This run uses the IHP SG13G2 PDK with a modified .lib file. The gates' delay, capacitance and power values were changed, so the results differ from those of the original IHP SG13G2. The other PDK files (.lef, .gds, wire RC) are unchanged.

File: config.mk
export PLATFORM = ihp-sg13g2
export DESIGN_NAME = fifo_tx_serializer
export DESIGN_NICKNAME = d
export VERILOG_FILES = /design/src/rtl/fifo_tx_serializer.sv
export SDC_FILE = /design/constraint.sdc
export NUM_CORES = 1
export LEC_CHECK = 0
export BUFFER_PORTS_ARGS = -buffer_cell sg13g2_buf_2
export CELL_PAD_IN_SITES_DETAIL_PLACEMENT = 1
export CELL_PAD_IN_SITES_GLOBAL_PLACEMENT = 2
export CORE_ASPECT_RATIO = 0.75
export CORE_MARGIN = 22
export CORE_UTILIZATION = 37
export CTS_CLUSTER_SIZE = 7
export DETAILED_ROUTE_END_ITERATION = 16
export GPL_TIMING_DRIVEN = 0
export LIB_FILES = /design/modified/sg13g2_stdcell_typ_1p20V_25C.lib
export PLACE_DENSITY = 0.82
export SLEW_MARGIN = 20
export SYNTH_ARGS = -nofsm -noshare
export SYNTH_HDL_FRONTEND = slang
export SYNTH_SLANG_ARGS = --single-unit
export TNS_END_PERCENT = 100
File: constraint.sdc
create_clock -name clk -period 2.1 [get_ports clk]
set_input_delay 0.42 -clock clk [delete_from_list [all_inputs] [get_ports clk]]
set_output_delay 0.42 -clock clk [all_outputs]
set_load 0.02 [all_outputs]
File: src/rtl/fifo_tx_serializer.sv
// Pops one word at a time from a show-ahead-less FIFO and sends it as a UART-style
// frame: start bit (0), WIDTH data bits LSB-first, stop bit (1), each BAUD_DIV clocks.
module fifo_tx_serializer #(
  parameter int WIDTH    = 8,
  parameter int BAUD_DIV = 4
) (
  input  logic             clk,
  input  logic             reset,
  input  logic             en,
  input  logic             fifo_empty,
  input  logic [WIDTH-1:0] fifo_rdata,
  output logic             fifo_ren,
  output logic             tx,
  output logic             busy,
  output logic             done,
  output logic [15:0]      frame_cnt
);

  localparam int BW = (BAUD_DIV > 1) ? $clog2(BAUD_DIV) : 1;
  localparam int CW = (WIDTH > 1) ? $clog2(WIDTH) : 1;

  typedef enum logic [2:0] {IDLE, POP, LOAD, START, DATA, STOP} state_e;

  state_e           state_q, state_d;
  logic [WIDTH-1:0] shift_q, shift_d;
  logic [BW-1:0]    baud_q, baud_d;
  logic [CW-1:0]    bit_q, bit_d;
  logic [15:0]      frame_cnt_q, frame_cnt_d;
  logic             tx_q, tx_d;
  logic             ren_q, ren_d;
  logic             busy_q, busy_d;
  logic             done_q, done_d;
  logic             baud_end;

  assign baud_end = (baud_q == BW'(BAUD_DIV - 1));

  always_comb begin
    state_d     = state_q;
    shift_d     = shift_q;
    baud_d      = baud_q;
    bit_d       = bit_q;
    frame_cnt_d = frame_cnt_q;
    done_d      = 1'b0;
    case (state_q)
      IDLE: if (en && !fifo_empty) state_d = POP;
      POP:  state_d = LOAD;
      // Read data is valid the cycle after the strobe, i.e. during LOAD.
      LOAD: begin
        shift_d = fifo_rdata;
        baud_d  = '0;
        bit_d   = '0;
        state_d = START;
      end
      START: begin
        if (baud_end) begin
          baud_d  = '0;
          state_d = DATA;
        end else begin
          baud_d = baud_q + BW'(1);
        end
      end
      DATA: begin
        if (baud_end) begin
          baud_d  = '0;
          shift_d = shift_q >> 1;
          bit_d   = bit_q + CW'(1);
          if (bit_q == CW'(WIDTH - 1)) begin
            bit_d   = '0;
            state_d = STOP;
          end
        end else begin
          baud_d = baud_q + BW'(1);
        end
      end
      STOP: begin
        if (baud_end) begin
          baud_d      = '0;
          state_d     = IDLE;
          done_d      = 1'b1;
          frame_cnt_d = frame_cnt_q + 16'd1;
        end else begin
          baud_d = baud_q + BW'(1);
        end
      end
      default: state_d = IDLE;
    endcase

    // Outputs are registered from the next state so they line up with state_q.
    ren_d  = (state_d == POP);
    busy_d = (state_d != IDLE);
    case (state_d)
      START:   tx_d = 1'b0;
      DATA:    tx_d = shift_d[0];
      default: tx_d = 1'b1;
    endcase
  end

  always_ff @(posedge clk) begin
    if (reset) begin
      state_q     <= IDLE;
      shift_q     <= '0;
      baud_q      <= '0;
      bit_q       <= '0;
      frame_cnt_q <= '0;
      tx_q        <= 1'b1;
      ren_q       <= 1'b0;
      busy_q      <= 1'b0;
      done_q      <= 1'b0;
    end else begin
      state_q     <= state_d;
      shift_q     <= shift_d;
      baud_q      <= baud_d;
      bit_q       <= bit_d;
      frame_cnt_q <= frame_cnt_d;
      tx_q        <= tx_d;
      ren_q       <= ren_d;
      busy_q      <= busy_d;
      done_q      <= done_d;
    end
  end

  assign fifo_ren  = ren_q;
  assign tx        = tx_q;
  assign busy      = busy_q;
  assign done      = done_q;
  assign frame_cnt = frame_cnt_q;

endmodule

File: ihp-sg13g2_excerpts/config.mk
# Some lines of ihp-sg13g2/config.mk
# A value set with ?= is a default, which the design's own settings replace.
export DONT_USE_CELLS += \
sg13g2_lgcp_1 \
sg13g2_sighold \
sg13g2_slgcp_1 \
sg13g2_dfrbp_2
export MIN_ROUTING_LAYER    ?= Metal2
export MAX_ROUTING_LAYER    ?= Metal5
File: ihp-sg13g2_excerpts/tech.lef
# Some lines of ihp-sg13g2/lef/sg13g2_tech.lef
LAYER Metal2
  TYPE ROUTING ;
  DIRECTION VERTICAL ;
  PITCH 0.48 ;
  WIDTH 0.20 ;
END Metal2
LAYER Metal3
  TYPE ROUTING ;
  DIRECTION HORIZONTAL ;
  PITCH 0.42 ;
  WIDTH 0.20 ;
END Metal3
LAYER Metal4
  TYPE ROUTING ;
  DIRECTION VERTICAL ;
  PITCH 0.48 ;
  WIDTH 0.20 ;
END Metal4
LAYER Metal5
  TYPE ROUTING ;
  DIRECTION HORIZONTAL ;
  PITCH 0.42 ;
  WIDTH 0.20 ;
END Metal5
# Some lines of ihp-sg13g2/lef/sg13g2_stdcell.lef
SITE CoreSite
  CLASS CORE ;
  SIZE 0.48 BY 3.78 ;
END CoreSite
File: ihp-sg13g2_excerpts/setRC.tcl
# Some lines of ihp-sg13g2/setRC.tcl
# Resistance in kohm and capacitance in pF, per um of wire. Final timing uses extracted values instead.
set_layer_rc -layer Metal2 -resistance 2.53519E-03 -capacitance 1.69121E-04
set_layer_rc -layer Metal3 -resistance 1.54329E-03 -capacitance 1.82832E-04
set_layer_rc -layer Metal4 -resistance 6.31424E-04 -capacitance 1.66454E-04
set_layer_rc -layer Metal5 -resistance 6.84051E-04 -capacitance 8.57431E-05
set_wire_rc -signal -resistance 2.07259E-03 -capacitance 1.73072E-04
set_wire_rc -clock -resistance 2.48603E-03 -capacitance 1.44812E-04
File: ihp-sg13g2_excerpts/modified/cells.lib
/* Modified .lib (not the original IHP SG13G2 values) */
/* Excerpt of the modified library that the flow read. Cells: for some kinds of gate, the type with
   the most total area after synthesis. Some cells of the worst setup path after synthesis are
   included. Some of that path's arcs have their delay table, with only the index points near the
   path's slews and loads. The other tables are samples, cut to their first index points. Everything
   else is left out. */
/* /design/modified/sg13g2_stdcell_typ_1p20V_25C.lib (modified) */
library (sg13g2_stdcell_typ_1p20V_25C) {
  delay_model : table_lookup;
  capacitive_load_unit (1,pf);
  leakage_power_unit : "1pW";
  time_unit : "1ns";
  voltage_unit : "1V";
  nom_voltage : 1.2;
  power_lut_template (POWER_7x7ds1) {
    variable_1 : input_transition_time;
    variable_2 : total_output_net_capacitance;
  }
  lu_table_template (TIMING_DELAY_7x7ds1) {
    variable_1 : input_net_transition;
    variable_2 : total_output_net_capacitance;
  }
  power_lut_template (passive_POWER_7x1ds1) {
    variable_1 : input_transition_time;
  }
  cell (sg13g2_a21oi_1) {
    area : 9.072;
    cell_leakage_power : 53.8042;
    pin (Y) {
      direction : "output";
      function : "!((A1*A2)+B1)";
      max_capacitance : 0.3;
      timing () {
        related_pin : "A1";
        timing_sense : negative_unate;
        timing_type : combinational;
        cell_fall (TIMING_DELAY_7x7ds1) {
          index_1 ("0.174, 0.3294");
          index_2 ("0.001, 0.0234, 0.039");
          values ( \
            "0.148541, 0.364634, 0.481252", \
            "0.191734, 0.464696, 0.60053" \
          );
        }
      }
    }
    pin (A1) {
      direction : "input";
      capacitance : 0.00313448;
    }
    pin (A2) {
      direction : "input";
      capacitance : 0.00317147;
    }
    pin (B1) {
      direction : "input";
      capacitance : 0.00299342;
    }
  }
  cell (sg13g2_and2_1) {
    area : 9.072;
    cell_leakage_power : 81.1899;
    pin (X) {
      direction : "output";
      function : "(A*B)";
      max_capacitance : 0.3;
      timing () {
        related_pin : "A";
        timing_sense : positive_unate;
        timing_type : combinational;
        cell_rise (TIMING_DELAY_7x7ds1) {
          index_1 ("0.0186, 0.0966, 0.174");
          index_2 ("0.001, 0.0234, 0.039");
          values ( \
            "0.123313, 0.251253, 0.33254", \
            "0.183186, 0.312936, 0.394082", \
            "0.222476, 0.353763, 0.435329" \
          );
        }
      }
    }
    pin (A) {
      direction : "input";
      capacitance : 0.00223745;
    }
    pin (B) {
      direction : "input";
      capacitance : 0.00223179;
    }
  }
  cell (sg13g2_buf_4) {
    area : 14.5152;
    cell_leakage_power : 172.051;
    pin (X) {
      direction : "output";
      function : "A";
      max_capacitance : 1.2;
      timing () {
        related_pin : "A";
        timing_sense : positive_unate;
        timing_type : combinational;
        cell_rise (TIMING_DELAY_7x7ds1) {
          index_1 ("0.0186, 0.0966, 0.174");
          index_2 ("0.001, 0.0936");
          values ( \
            "0.107003, 0.221173", \
            "0.169969, 0.285925", \
            "0.214524, 0.334214" \
          );
        }
      }
    }
    pin (A) {
      direction : "input";
      capacitance : 0.00329491;
    }
  }
  cell (sg13g2_dfrbpq_1) {
    area : 48.9888;
    cell_leakage_power : 229.732;
    pin (Q) {
      direction : "output";
      function : "IQ";
      max_capacitance : 0.3;
      timing () {
        related_pin : "CLK";
        timing_sense : non_unate;
        timing_type : rising_edge;
        cell_rise (TIMING_DELAY_7x7ds1) {
          index_1 ("0.0186, 0.0966");
          index_2 ("0.001, 0.0234, 0.039");
          values ( \
            "0.165691, 0.234849, 0.280764", \
            "0.205516, 0.275284, 0.321322" \
          );
        }
      }
    }
    pin (CLK) {
      direction : "input";
      capacitance : 0.00288047;
      internal_power () {
        rise_power (passive_POWER_7x1ds1) {
          index_1 ("0.0186, 0.0966");
          values ( \
            "0.00651761, 0.00628969" \
          );
        }
      }
    }
    pin (D) {
      direction : "input";
      capacitance : 0.0014764;
    }
    pin (RESET_B) {
      direction : "input";
      capacitance : 0.00529013;
    }
    ff (IQ,IQN) {
      clear : "RESET_B'";
      clocked_on : "CLK";
      next_state : "D";
    }
  }
  cell (sg13g2_inv_1) {
    area : 5.4432;
    cell_leakage_power : 41.5821;
    pin (Y) {
      direction : "output";
      function : "!(A)";
      max_capacitance : 0.3;
      timing () {
        related_pin : "A";
        timing_sense : negative_unate;
        timing_type : combinational;
        cell_rise (TIMING_DELAY_7x7ds1) {
          index_1 ("0.0186, 0.0966");
          index_2 ("0.001, 0.0234");
          values ( \
            "0.0252946, 0.104423", \
            "0.0489951, 0.156676" \
          );
        }
      }
    }
    pin (A) {
      direction : "input";
      capacitance : 0.0031542;
    }
  }
  cell (sg13g2_nand2_1) {
    area : 7.2576;
    cell_leakage_power : 34.9356;
    pin (Y) {
      direction : "output";
      function : "!(A*B)";
      max_capacitance : 0.3;
    }
    pin (A) {
      direction : "input";
      capacitance : 0.00279935;
    }
    pin (B) {
      direction : "input";
      capacitance : 0.00288878;
    }
  }
  cell (sg13g2_nand3_1) {
    area : 9.072;
    pin (Y) {
      direction : "output";
      function : "!(A*B*C)";
      max_capacitance : 0.3;
      timing () {
        related_pin : "C";
        timing_sense : negative_unate;
        timing_type : combinational;
        cell_fall (TIMING_DELAY_7x7ds1) {
          index_1 ("0.174, 0.3294, 0.6408");
          index_2 ("0.001, 0.0234");
          values ( \
            "0.183796, 0.460337", \
            "0.226778, 0.543589", \
            "0.282861, 0.681481" \
          );
        }
      }
    }
    pin (A) {
      direction : "input";
      capacitance : 0.00279338;
    }
    pin (B) {
      direction : "input";
      capacitance : 0.00291921;
    }
    pin (C) {
      direction : "input";
      capacitance : 0.00288979;
    }
  }
  cell (sg13g2_nor2_1) {
    area : 7.2576;
    cell_leakage_power : 43.1202;
    pin (Y) {
      direction : "output";
      function : "!(A+B)";
      max_capacitance : 0.3;
      internal_power () {
        related_pin : "B";
        rise_power (POWER_7x7ds1) {
          index_1 ("0.0186, 0.0966");
          index_2 ("0.001, 0.0234");
          values ( \
            "0.00188939, 0.00224278", \
            "0.00181883, 0.00202853" \
          );
        }
      }
    }
    pin (A) {
      direction : "input";
      capacitance : 0.00343597;
    }
    pin (B) {
      direction : "input";
      capacitance : 0.00329854;
    }
  }
  cell (sg13g2_nor3_1) {
    area : 9.072;
    pin (Y) {
      direction : "output";
      function : "!(A+B+C)";
      max_capacitance : 0.3;
      timing () {
        related_pin : "B";
        timing_sense : negative_unate;
        timing_type : combinational;
        cell_rise (TIMING_DELAY_7x7ds1) {
          index_1 ("0.0966, 0.174, 0.3294");
          index_2 ("0.001, 0.0234");
          values ( \
            "0.180423, 0.558932", \
            "0.210231, 0.607999", \
            "0.249535, 0.701673" \
          );
        }
      }
    }
    pin (A) {
      direction : "input";
      capacitance : 0.00340241;
    }
    pin (B) {
      direction : "input";
      capacitance : 0.00341515;
    }
    pin (C) {
      direction : "input";
      capacitance : 0.0032756;
    }
  }
  cell (sg13g2_o21ai_1) {
    area : 9.072;
    cell_leakage_power : 89.9144;
    pin (Y) {
      direction : "output";
      function : "!((A1+A2)*B1)";
      max_capacitance : 0.3;
      timing () {
        related_pin : "A1";
        timing_sense : negative_unate;
        timing_type : combinational;
        cell_rise (TIMING_DELAY_7x7ds1) {
          index_1 ("0.0966, 0.174, 0.3294");
          index_2 ("0.001, 0.0234, 0.039");
          values ( \
            "0.190697, 0.512064, 0.727344", \
            "0.227768, 0.56753, 0.783598", \
            "0.28036, 0.669042, 0.894182" \
          );
        }
      }
    }
    pin (A1) {
      direction : "input";
      capacitance : 0.003911;
    }
    pin (A2) {
      direction : "input";
      capacitance : 0.0038751;
    }
    pin (B1) {
      direction : "input";
      capacitance : 0.00372317;
    }
  }
  cell (sg13g2_or3_1) {
    area : 12.7008;
    cell_leakage_power : 48.7692;
    pin (X) {
      direction : "output";
      function : "(A+B+C)";
      max_capacitance : 0.3;
      timing () {
        related_pin : "A";
        timing_sense : positive_unate;
        timing_type : combinational;
        cell_rise (TIMING_DELAY_7x7ds1) {
          index_1 ("0.0186, 0.0966, 0.174");
          index_2 ("0.001, 0.0234, 0.039");
          values ( \
            "0.0923157, 0.189042, 0.251547", \
            "0.150782, 0.248072, 0.31052", \
            "0.190532, 0.289383, 0.351777" \
          );
        }
      }
    }
    pin (A) {
      direction : "input";
      capacitance : 0.00285365;
    }
    pin (B) {
      direction : "input";
      capacitance : 0.00278039;
    }
    pin (C) {
      direction : "input";
      capacitance : 0.00264339;
    }
  }
  cell (sg13g2_tiehi) {
    area : 7.2576;
    cell_leakage_power : 42.9689;
    pin (L_HI) {
      direction : "output";
      function : "1";
    }
  }
  cell (sg13g2_xor2_1) {
    area : 14.5152;
    cell_leakage_power : 83.1677;
    pin (X) {
      direction : "output";
      function : "(A^B)";
      max_capacitance : 0.3;
      timing () {
        related_pin : "A";
        timing_sense : non_unate;
        timing_type : combinational;
        cell_rise (TIMING_DELAY_7x7ds1) {
          index_1 ("0.0186, 0.0966");
          index_2 ("0.001, 0.0234");
          values ( \
            "0.0757568, 0.24596", \
            "0.112668, 0.288659" \
          );
        }
      }
      internal_power () {
        related_pin : "B";
        rise_power (POWER_7x7ds1) {
          index_1 ("0.0186, 0.0966, 0.174");
          index_2 ("0.001, 0.0234, 0.039");
          values ( \
            "0.00437871, 0.00412071, 0.00398732", \
            "0.0039493, 0.00391509, 0.00382891", \
            "0.00385339, 0.00386644, 0.00380319" \
          );
        }
      }
    }
    pin (A) {
      direction : "input";
      capacitance : 0.00442386;
    }
    pin (B) {
      direction : "input";
      capacitance : 0.00395442;
    }
  }
}
# results with the modified .lib
## After elaboration in Yosys (flattened, before gate mapping)

Cells that the tools add are included.

- Flip-flop bits (word level): 36
- Input port bits: 12
- Output and inout port bits: 20
- Logic and storage cells: 50

- Add/subtract/negate cells: 3
- Equal/unequal tests: 11
- Mux-type cells: 15
- Bitwise gates (word level): 1
- Reduce and logical (&&, ||, !) cells: 10

Operator list:

| operator | number |
|---|---|
| 2-to-1 mux 3 bit | 7 |
| one-hot mux 3 bit (6 select lines) | 1 |
| adder 16 x 1 -> 16 bit (second input constant) | 1 |
| one-hot mux 8 bit (2 select lines) | 1 |
| equality test 3 bit (second input constant) | 4 |
| equality test 3 x 2 -> 1 bit (second input constant) | 3 |
| 2-to-1 mux 8 bit | 1 |
| equality test 3 x 1 -> 1 bit (second input constant) | 2 |
| one-hot mux 3 bit (2 select lines) | 1 |
| one-hot mux 2 bit (2 select lines) | 1 |
| AND reduction 2 bit | 2 |
| nonzero test 2 bit | 2 |
| adder 3 x 1 -> 3 bit (second input constant) | 1 |
| zero test 3 bit | 1 |
| nonzero test 3 bit | 1 |
| OR reduction 3 bit | 1 |
| adder 2 x 1 -> 2 bit (second input constant) | 1 |
| equality test 2 bit (second input constant) | 1 |
| 2-to-1 mux 2 bit | 1 |
| != test 2 bit (second input constant) | 1 |
| one-hot mux 1 bit (2 select lines) | 1 |
| OR reduction 2 bit | 1 |
| logical AND 1 bit | 1 |
| zero test 1 bit | 1 |
| 2 further kinds | 2 |

## Depth between registers and ports, before layout

- Word-level depth: 6
- Gate-level depth with buffers: 8
- Gate-level depth less buffers: 5

## Worst setup path after synthesis

Ideal clock, no wire load.

- Path type: reg-to-reg
- Start point: reg frame_cnt_q[5] (netlist: frame_cnt[5])
- End point: reg frame_cnt_q[15] (netlist: frame_cnt[15])
- Library setup time: 0.156 ns
- Data arrival time: 1.731 ns
- Slack: 0.213 ns
- Stages on the path, launching flop included: 6
- Path buffers: 0
- Period minus slack after synthesis: 1.887 ns
- Cell sequence: dfrbpq_1 nand3_1 nor3_1 nand3_1 o21ai_1 a21oi_1

- Word-level cells in the longest chain between the ends: 1

RTL lines:

| item | line | source |
|---|---|---|
| start, declared | 28 | `logic [15:0] frame_cnt_q, frame_cnt_d;` |
| start signal, assigned | 114 | `frame_cnt_q <= frame_cnt_d;` |
| adder 16 x 1 -> 16 bit | 80 | `frame_cnt_d = frame_cnt_q + 16'd1;` |

Every way passes these cells.
A chain may end at the register's enable or synchronous reset.

## Final worst setup path

- Start point: reg baud_q[1]
- End point: reg frame_cnt_q[6] (netlist: frame_cnt[6])

- Word-level cells in the longest chain between the ends: 2

RTL lines:

| item | line | source |
|---|---|---|
| start, declared | 26 | `logic [BW-1:0] baud_q, baud_d;` |
| start signal, assigned | 112 | `baud_q <= baud_d;` |
| equality test 2 bit | 35 | `assign baud_end = (baud_q == BW'(BAUD_DIV - 1));` |
| AND reduction 2 bit (no source line) | -- |  |

Every way passes these cells.

## Cells and area after synthesis, for the excerpt's cell types

Cells by type:

| library cell | number | area of all instances (um^2) |
|---|---|---|
| dfrbpq_1 | 36 | 1,763.6 |
| nor2_1 | 29 | 210.5 |
| xor2_1 | 11 | 159.7 |
| a21oi_1 | 17 | 154.2 |
| nand2_1 | 18 | 130.6 |
| nand3_1 | 9 | 81.6 |
| buf_4 | 3 | 43.5 |
| and2_1 | 4 | 36.3 |
| nor3_1 | 4 | 36.3 |
| inv_1 | 6 | 32.7 |
| or3_1 | 2 | 25.4 |
| o21ai_1 | 1 | 9.1 |
| tiehi | 1 | 7.3 |
| types not in the excerpt (18) | 47 | 544.1 |
| total | 188 | 3,234.8 |

## Slew, load and delay along the worst setup path after synthesis

Ideal clock, no wire load.

- Path type: reg-to-reg
- Launch clock arrival: 0.0000 ns

Arcs:

| library cell | pins | edges | slew at the input (ns) | output load (pF) | cell delay (ns) |
|---|---|---|---|---|---|
| dfrbpq_1 | CLK->Q | rise->rise | 0.0000 | 0.0328 | 0.2528 |
| nand3_1 | B->Y | rise->fall | 0.1491 | 0.0069 | 0.2416 |
| nor3_1 | B->Y | fall->rise | 0.1880 | 0.0121 | 0.4130 |
| nand3_1 | C->Y | rise->fall | 0.3811 | 0.0104 | 0.3752 |
| o21ai_1 | A1->Y | fall->rise | 0.2603 | 0.0031 | 0.2915 |
| a21oi_1 | A1->Y | rise->fall | 0.1872 | 0.0015 | 0.1570 |

- Data arrival time: 1.7311 ns
- Required time: 1.9441 ns
- Slack: 0.2130 ns

# results with the modified .lib
==> impl_metrics.py <==
metrics = {
    "cts": {
        "cts.sinks": 36,
        "cts_buffers": 9,
        "cts_tree": "built",
        "h-tree-depth": 3,
        "ctsLongestPathBuffers": 2,
        "clock-root-buffer": "buf_4",
        "clkLatencyLatePin_ns": 0.37,
        "cts_hold_buf": 0,
        "clk_pin_slew_ns": 0.07,
    },
    "power": {
        "peakVddDrop_mv": 1.54,
        "power_density_nw_per_um2": 207,
        "leakage_nw": 172,
    },
    "setup_path": {
        "cp_top_family": "simple AND/OR/NAND/NOR gates",
        "path_buf_inv": 4,
        "critical_path.endpoint_type": "flip-flop",
        "startpoint_type": "flip-flop",
        "rr_worst_depth": 9,
        "critPathSlowestCell": "nor4_2",
        "cp_data_required_time_ns": 2.32,
        "cp.depth": 9,
        "critPathMaxStageDelay_ns": 0.33,
        "path_common_cell": "nand3_1",
        "path_class": "reg2reg",
        "path_cells": "nand3_1 > buf_4 > nor4_2 > buf_2 > buf_8 > buf_1 > nand3_1 > xor2_1 > nor2_1",
        "arrival_ns": 2.34,
        "critPathMaxFanout": 7,
    },
    "synthesis": {
        "yosysUniqueCellTypes": 31,
        "synth_ff_type": "dfrbpq_1",
        "syn-instance-count": 188,
        "synth_seq_cells": 36,
        "yosysWarningCount": 1,
        "avgSynthCellArea_sq_um": 17.2,
        "ys_seq_area_share_pct": 54.5,
        "synthesis.area_sq_um": 3240,
    },
    "drt": {
        "drtIter0Drc": 82,
        "detail-route-antenna-nets": 0,
        "vias": 1570,
        "drcViolationCount": 0,
        "viasPerCell": 5.10,
        "routed_wl_um": 7060,
        "routedWlPerCell_um": 22.9,
        "drt_pass1_iterations": 4,
    },
    "die": {
        "die_x_um": 152,
        "initial_utilization_pct": 37.9,
        "die_h_um": 125,
        "die_area_sq_um": 19000,
        "io_pins": 32,
        "tapCellCount": 0,
        "core_sq_um": 8530,
        "num_rows": 21,
    },
    "finish": {
        "area_growth_pct": 32.5,
        "nNetsFinal": 318,
        "postLayoutCoreUtil_pct": 50.2,
        "drive_above_1_share_pct": 20.8,
        "diodes": 0,
        "layoutNonFillerInstCount": 308,
    },
    "min_path": {
        "hp-class": "in2reg",
        "hold_depth": 3,
    },
    "sta": {
        "drv_fanout": 0,
        "rsz0062_at_grt": "yes",
        "tightest_slew_ns": 0.363,
        "tns_ns": -0.0199,
        "fin_crit_ns": 2.12,
        "final_max_slew_viol_count": 0,
        "finalCritPeriodShare_pct": 101,
        "final_hold_viol_count": 0,
        "finClkSkew_ns": 0.0138,
        "relSlewSlack_pct": 85.5,
        "fin_ws_ns": -0.0199,
        "setup_viol": 1,
        "fin_hold_ws_ns": 0.340,
        "max_freq_mhz": 472,
    },
    "placed_design": {
        "place.gp.congestion": 0.496,
        "post-place-cells": 263,
        "pre_cts_ws_ns": -0.902,
        "port_buffers": 30,
        "detailed_place_hpwl_um": 4810,
    },
    "outcome": {
        "status": "complete, but fails checks",
        "failed_checks": "setup timing",
    },
    "global_routing": {
        "grt_first_pass_wirelength_um": 10900,
        "grt_pass1_vias": 1660,
        "globalRoute.totalOverflow": 0,
        "grt_max_degree": 9,
        "grt_use_total_pct": 5.23,
        "antenna_found_initial": 0,
    },
    "run": {
        "maxCapViolations": 0,
    },
}
[worst paths after layout]
| check | startpoint | endpoint | slack, ns |
|---|---|---|---|
| setup reg to reg | baud_q[1] | frame_cnt[6] | -0.02 |
| hold reg to reg | shift_q[4] | shift_q[4] | 0.42 |
| hold / removal | fifo_rdata[7] | shift_q[7] | 0.34 |
| setup / recovery | baud_q[1] | frame_cnt[6] | -0.02 |
[Yosys cell counts, types with 3 or more instances]
cell type,count,area [sq um]
a21oi_1,17,154
a22oi_1,7,75.9
and2_1,4,36.3
buf_1,5,36.3
buf_4,3,43.5
dfrbpq_1,36,1760
inv_1,6,32.7
nand2_1,18,131
nand2b_1,4,36.3
nand3_1,9,81.6
nand4_1,3,32.7
nor2_1,29,210
nor3_1,4,36.3
nor4_1,5,54.4
xnor2_1,6,87.1
xor2_1,11,160
[repair_timing]
item,in CTS,in global routing
endpoints found under the setup margin,27,21
resized for setup,23,9
pin swaps,17,10
setup buffers,28,12
[routing by layer]
metal / wire length, um / vias to the layer above / track usage [%]
Metal2: 4220 / 688 / 14.2
Metal4: 74 / 0 / 0
Metal5: 0 / - / 0
Metal3: 2770 / 15 / 7.60
Metal1: - / 867 / -
[final cells by class]
cell class	count	area [sq um]
fill	621	4250
sequential	36	1770
multi-input combinational	134	1360
timing repair buffer	75	637
tie	36	261
clock buffer	9	131
buffer	8	74.4
inverter	6	32.7
clock inverter	4	21.8
[power by group]
group,internal [mW],switching (mW)
Sequential,0.553,0.00526
Clock,0.0922,0.170
Combinational,0.0188,0.0480
Total,0.664,0.223
[sequential cells by signal, summed over array words and instances, names as in the netlist]
name	cells
baud_q	2
state_q	3
frame_cnt	16
tx	1
fifo_ren	1
busy	1
shift_q	8
bit_q	3
done	1
[cells in the final DEF (no fill, tap or decap), drive strengths merged]
master and n:
xor2 11, nand3 9, a22oi 7, a21o 2, a221oi 2, and3 1, nor2b 2, nor2 30
buf 92, nand3b 2, xnor2 6, o21ai 1, nand2 19, nand2b 4, a21oi 17, or2 1
and2 4, dfrbpq 36, inv 10, tiehi 36, nand4 3, nor3 5, nor4 6, or3 2
[stage by stage]
step / area, sq um / power (mW)
after floorplan: 3490 / 0.607
after global placement: 3760 / 0.626
after detailed placement: 3830 / 0.629
after CTS: 4280 / 0.900
after global routing: 4290 / 0.940
final: 4290 / 0.888
[kinds of logic after synthesis]
logic type | after synthesis | share of synthesized area, %
simple gates | 88 | 23.8
compound gates | 29 | 9.08
flops | 36 | 54.5
xor+xnor | 17 | 7.63
buf+inv | 17 | 4.77
other cells | 1 | 0.224
[worst register-to-register path, delay by kind of cell, from the launching register on]
kind,cells,stage delay [ns]
DFF,1,0.23
and+or+nand+nor,4,0.85
buffers and inverters,4,0.73
xor gates and xnor gates,1,0.17
Note: power is estimated with default switching activity, not from simulation.
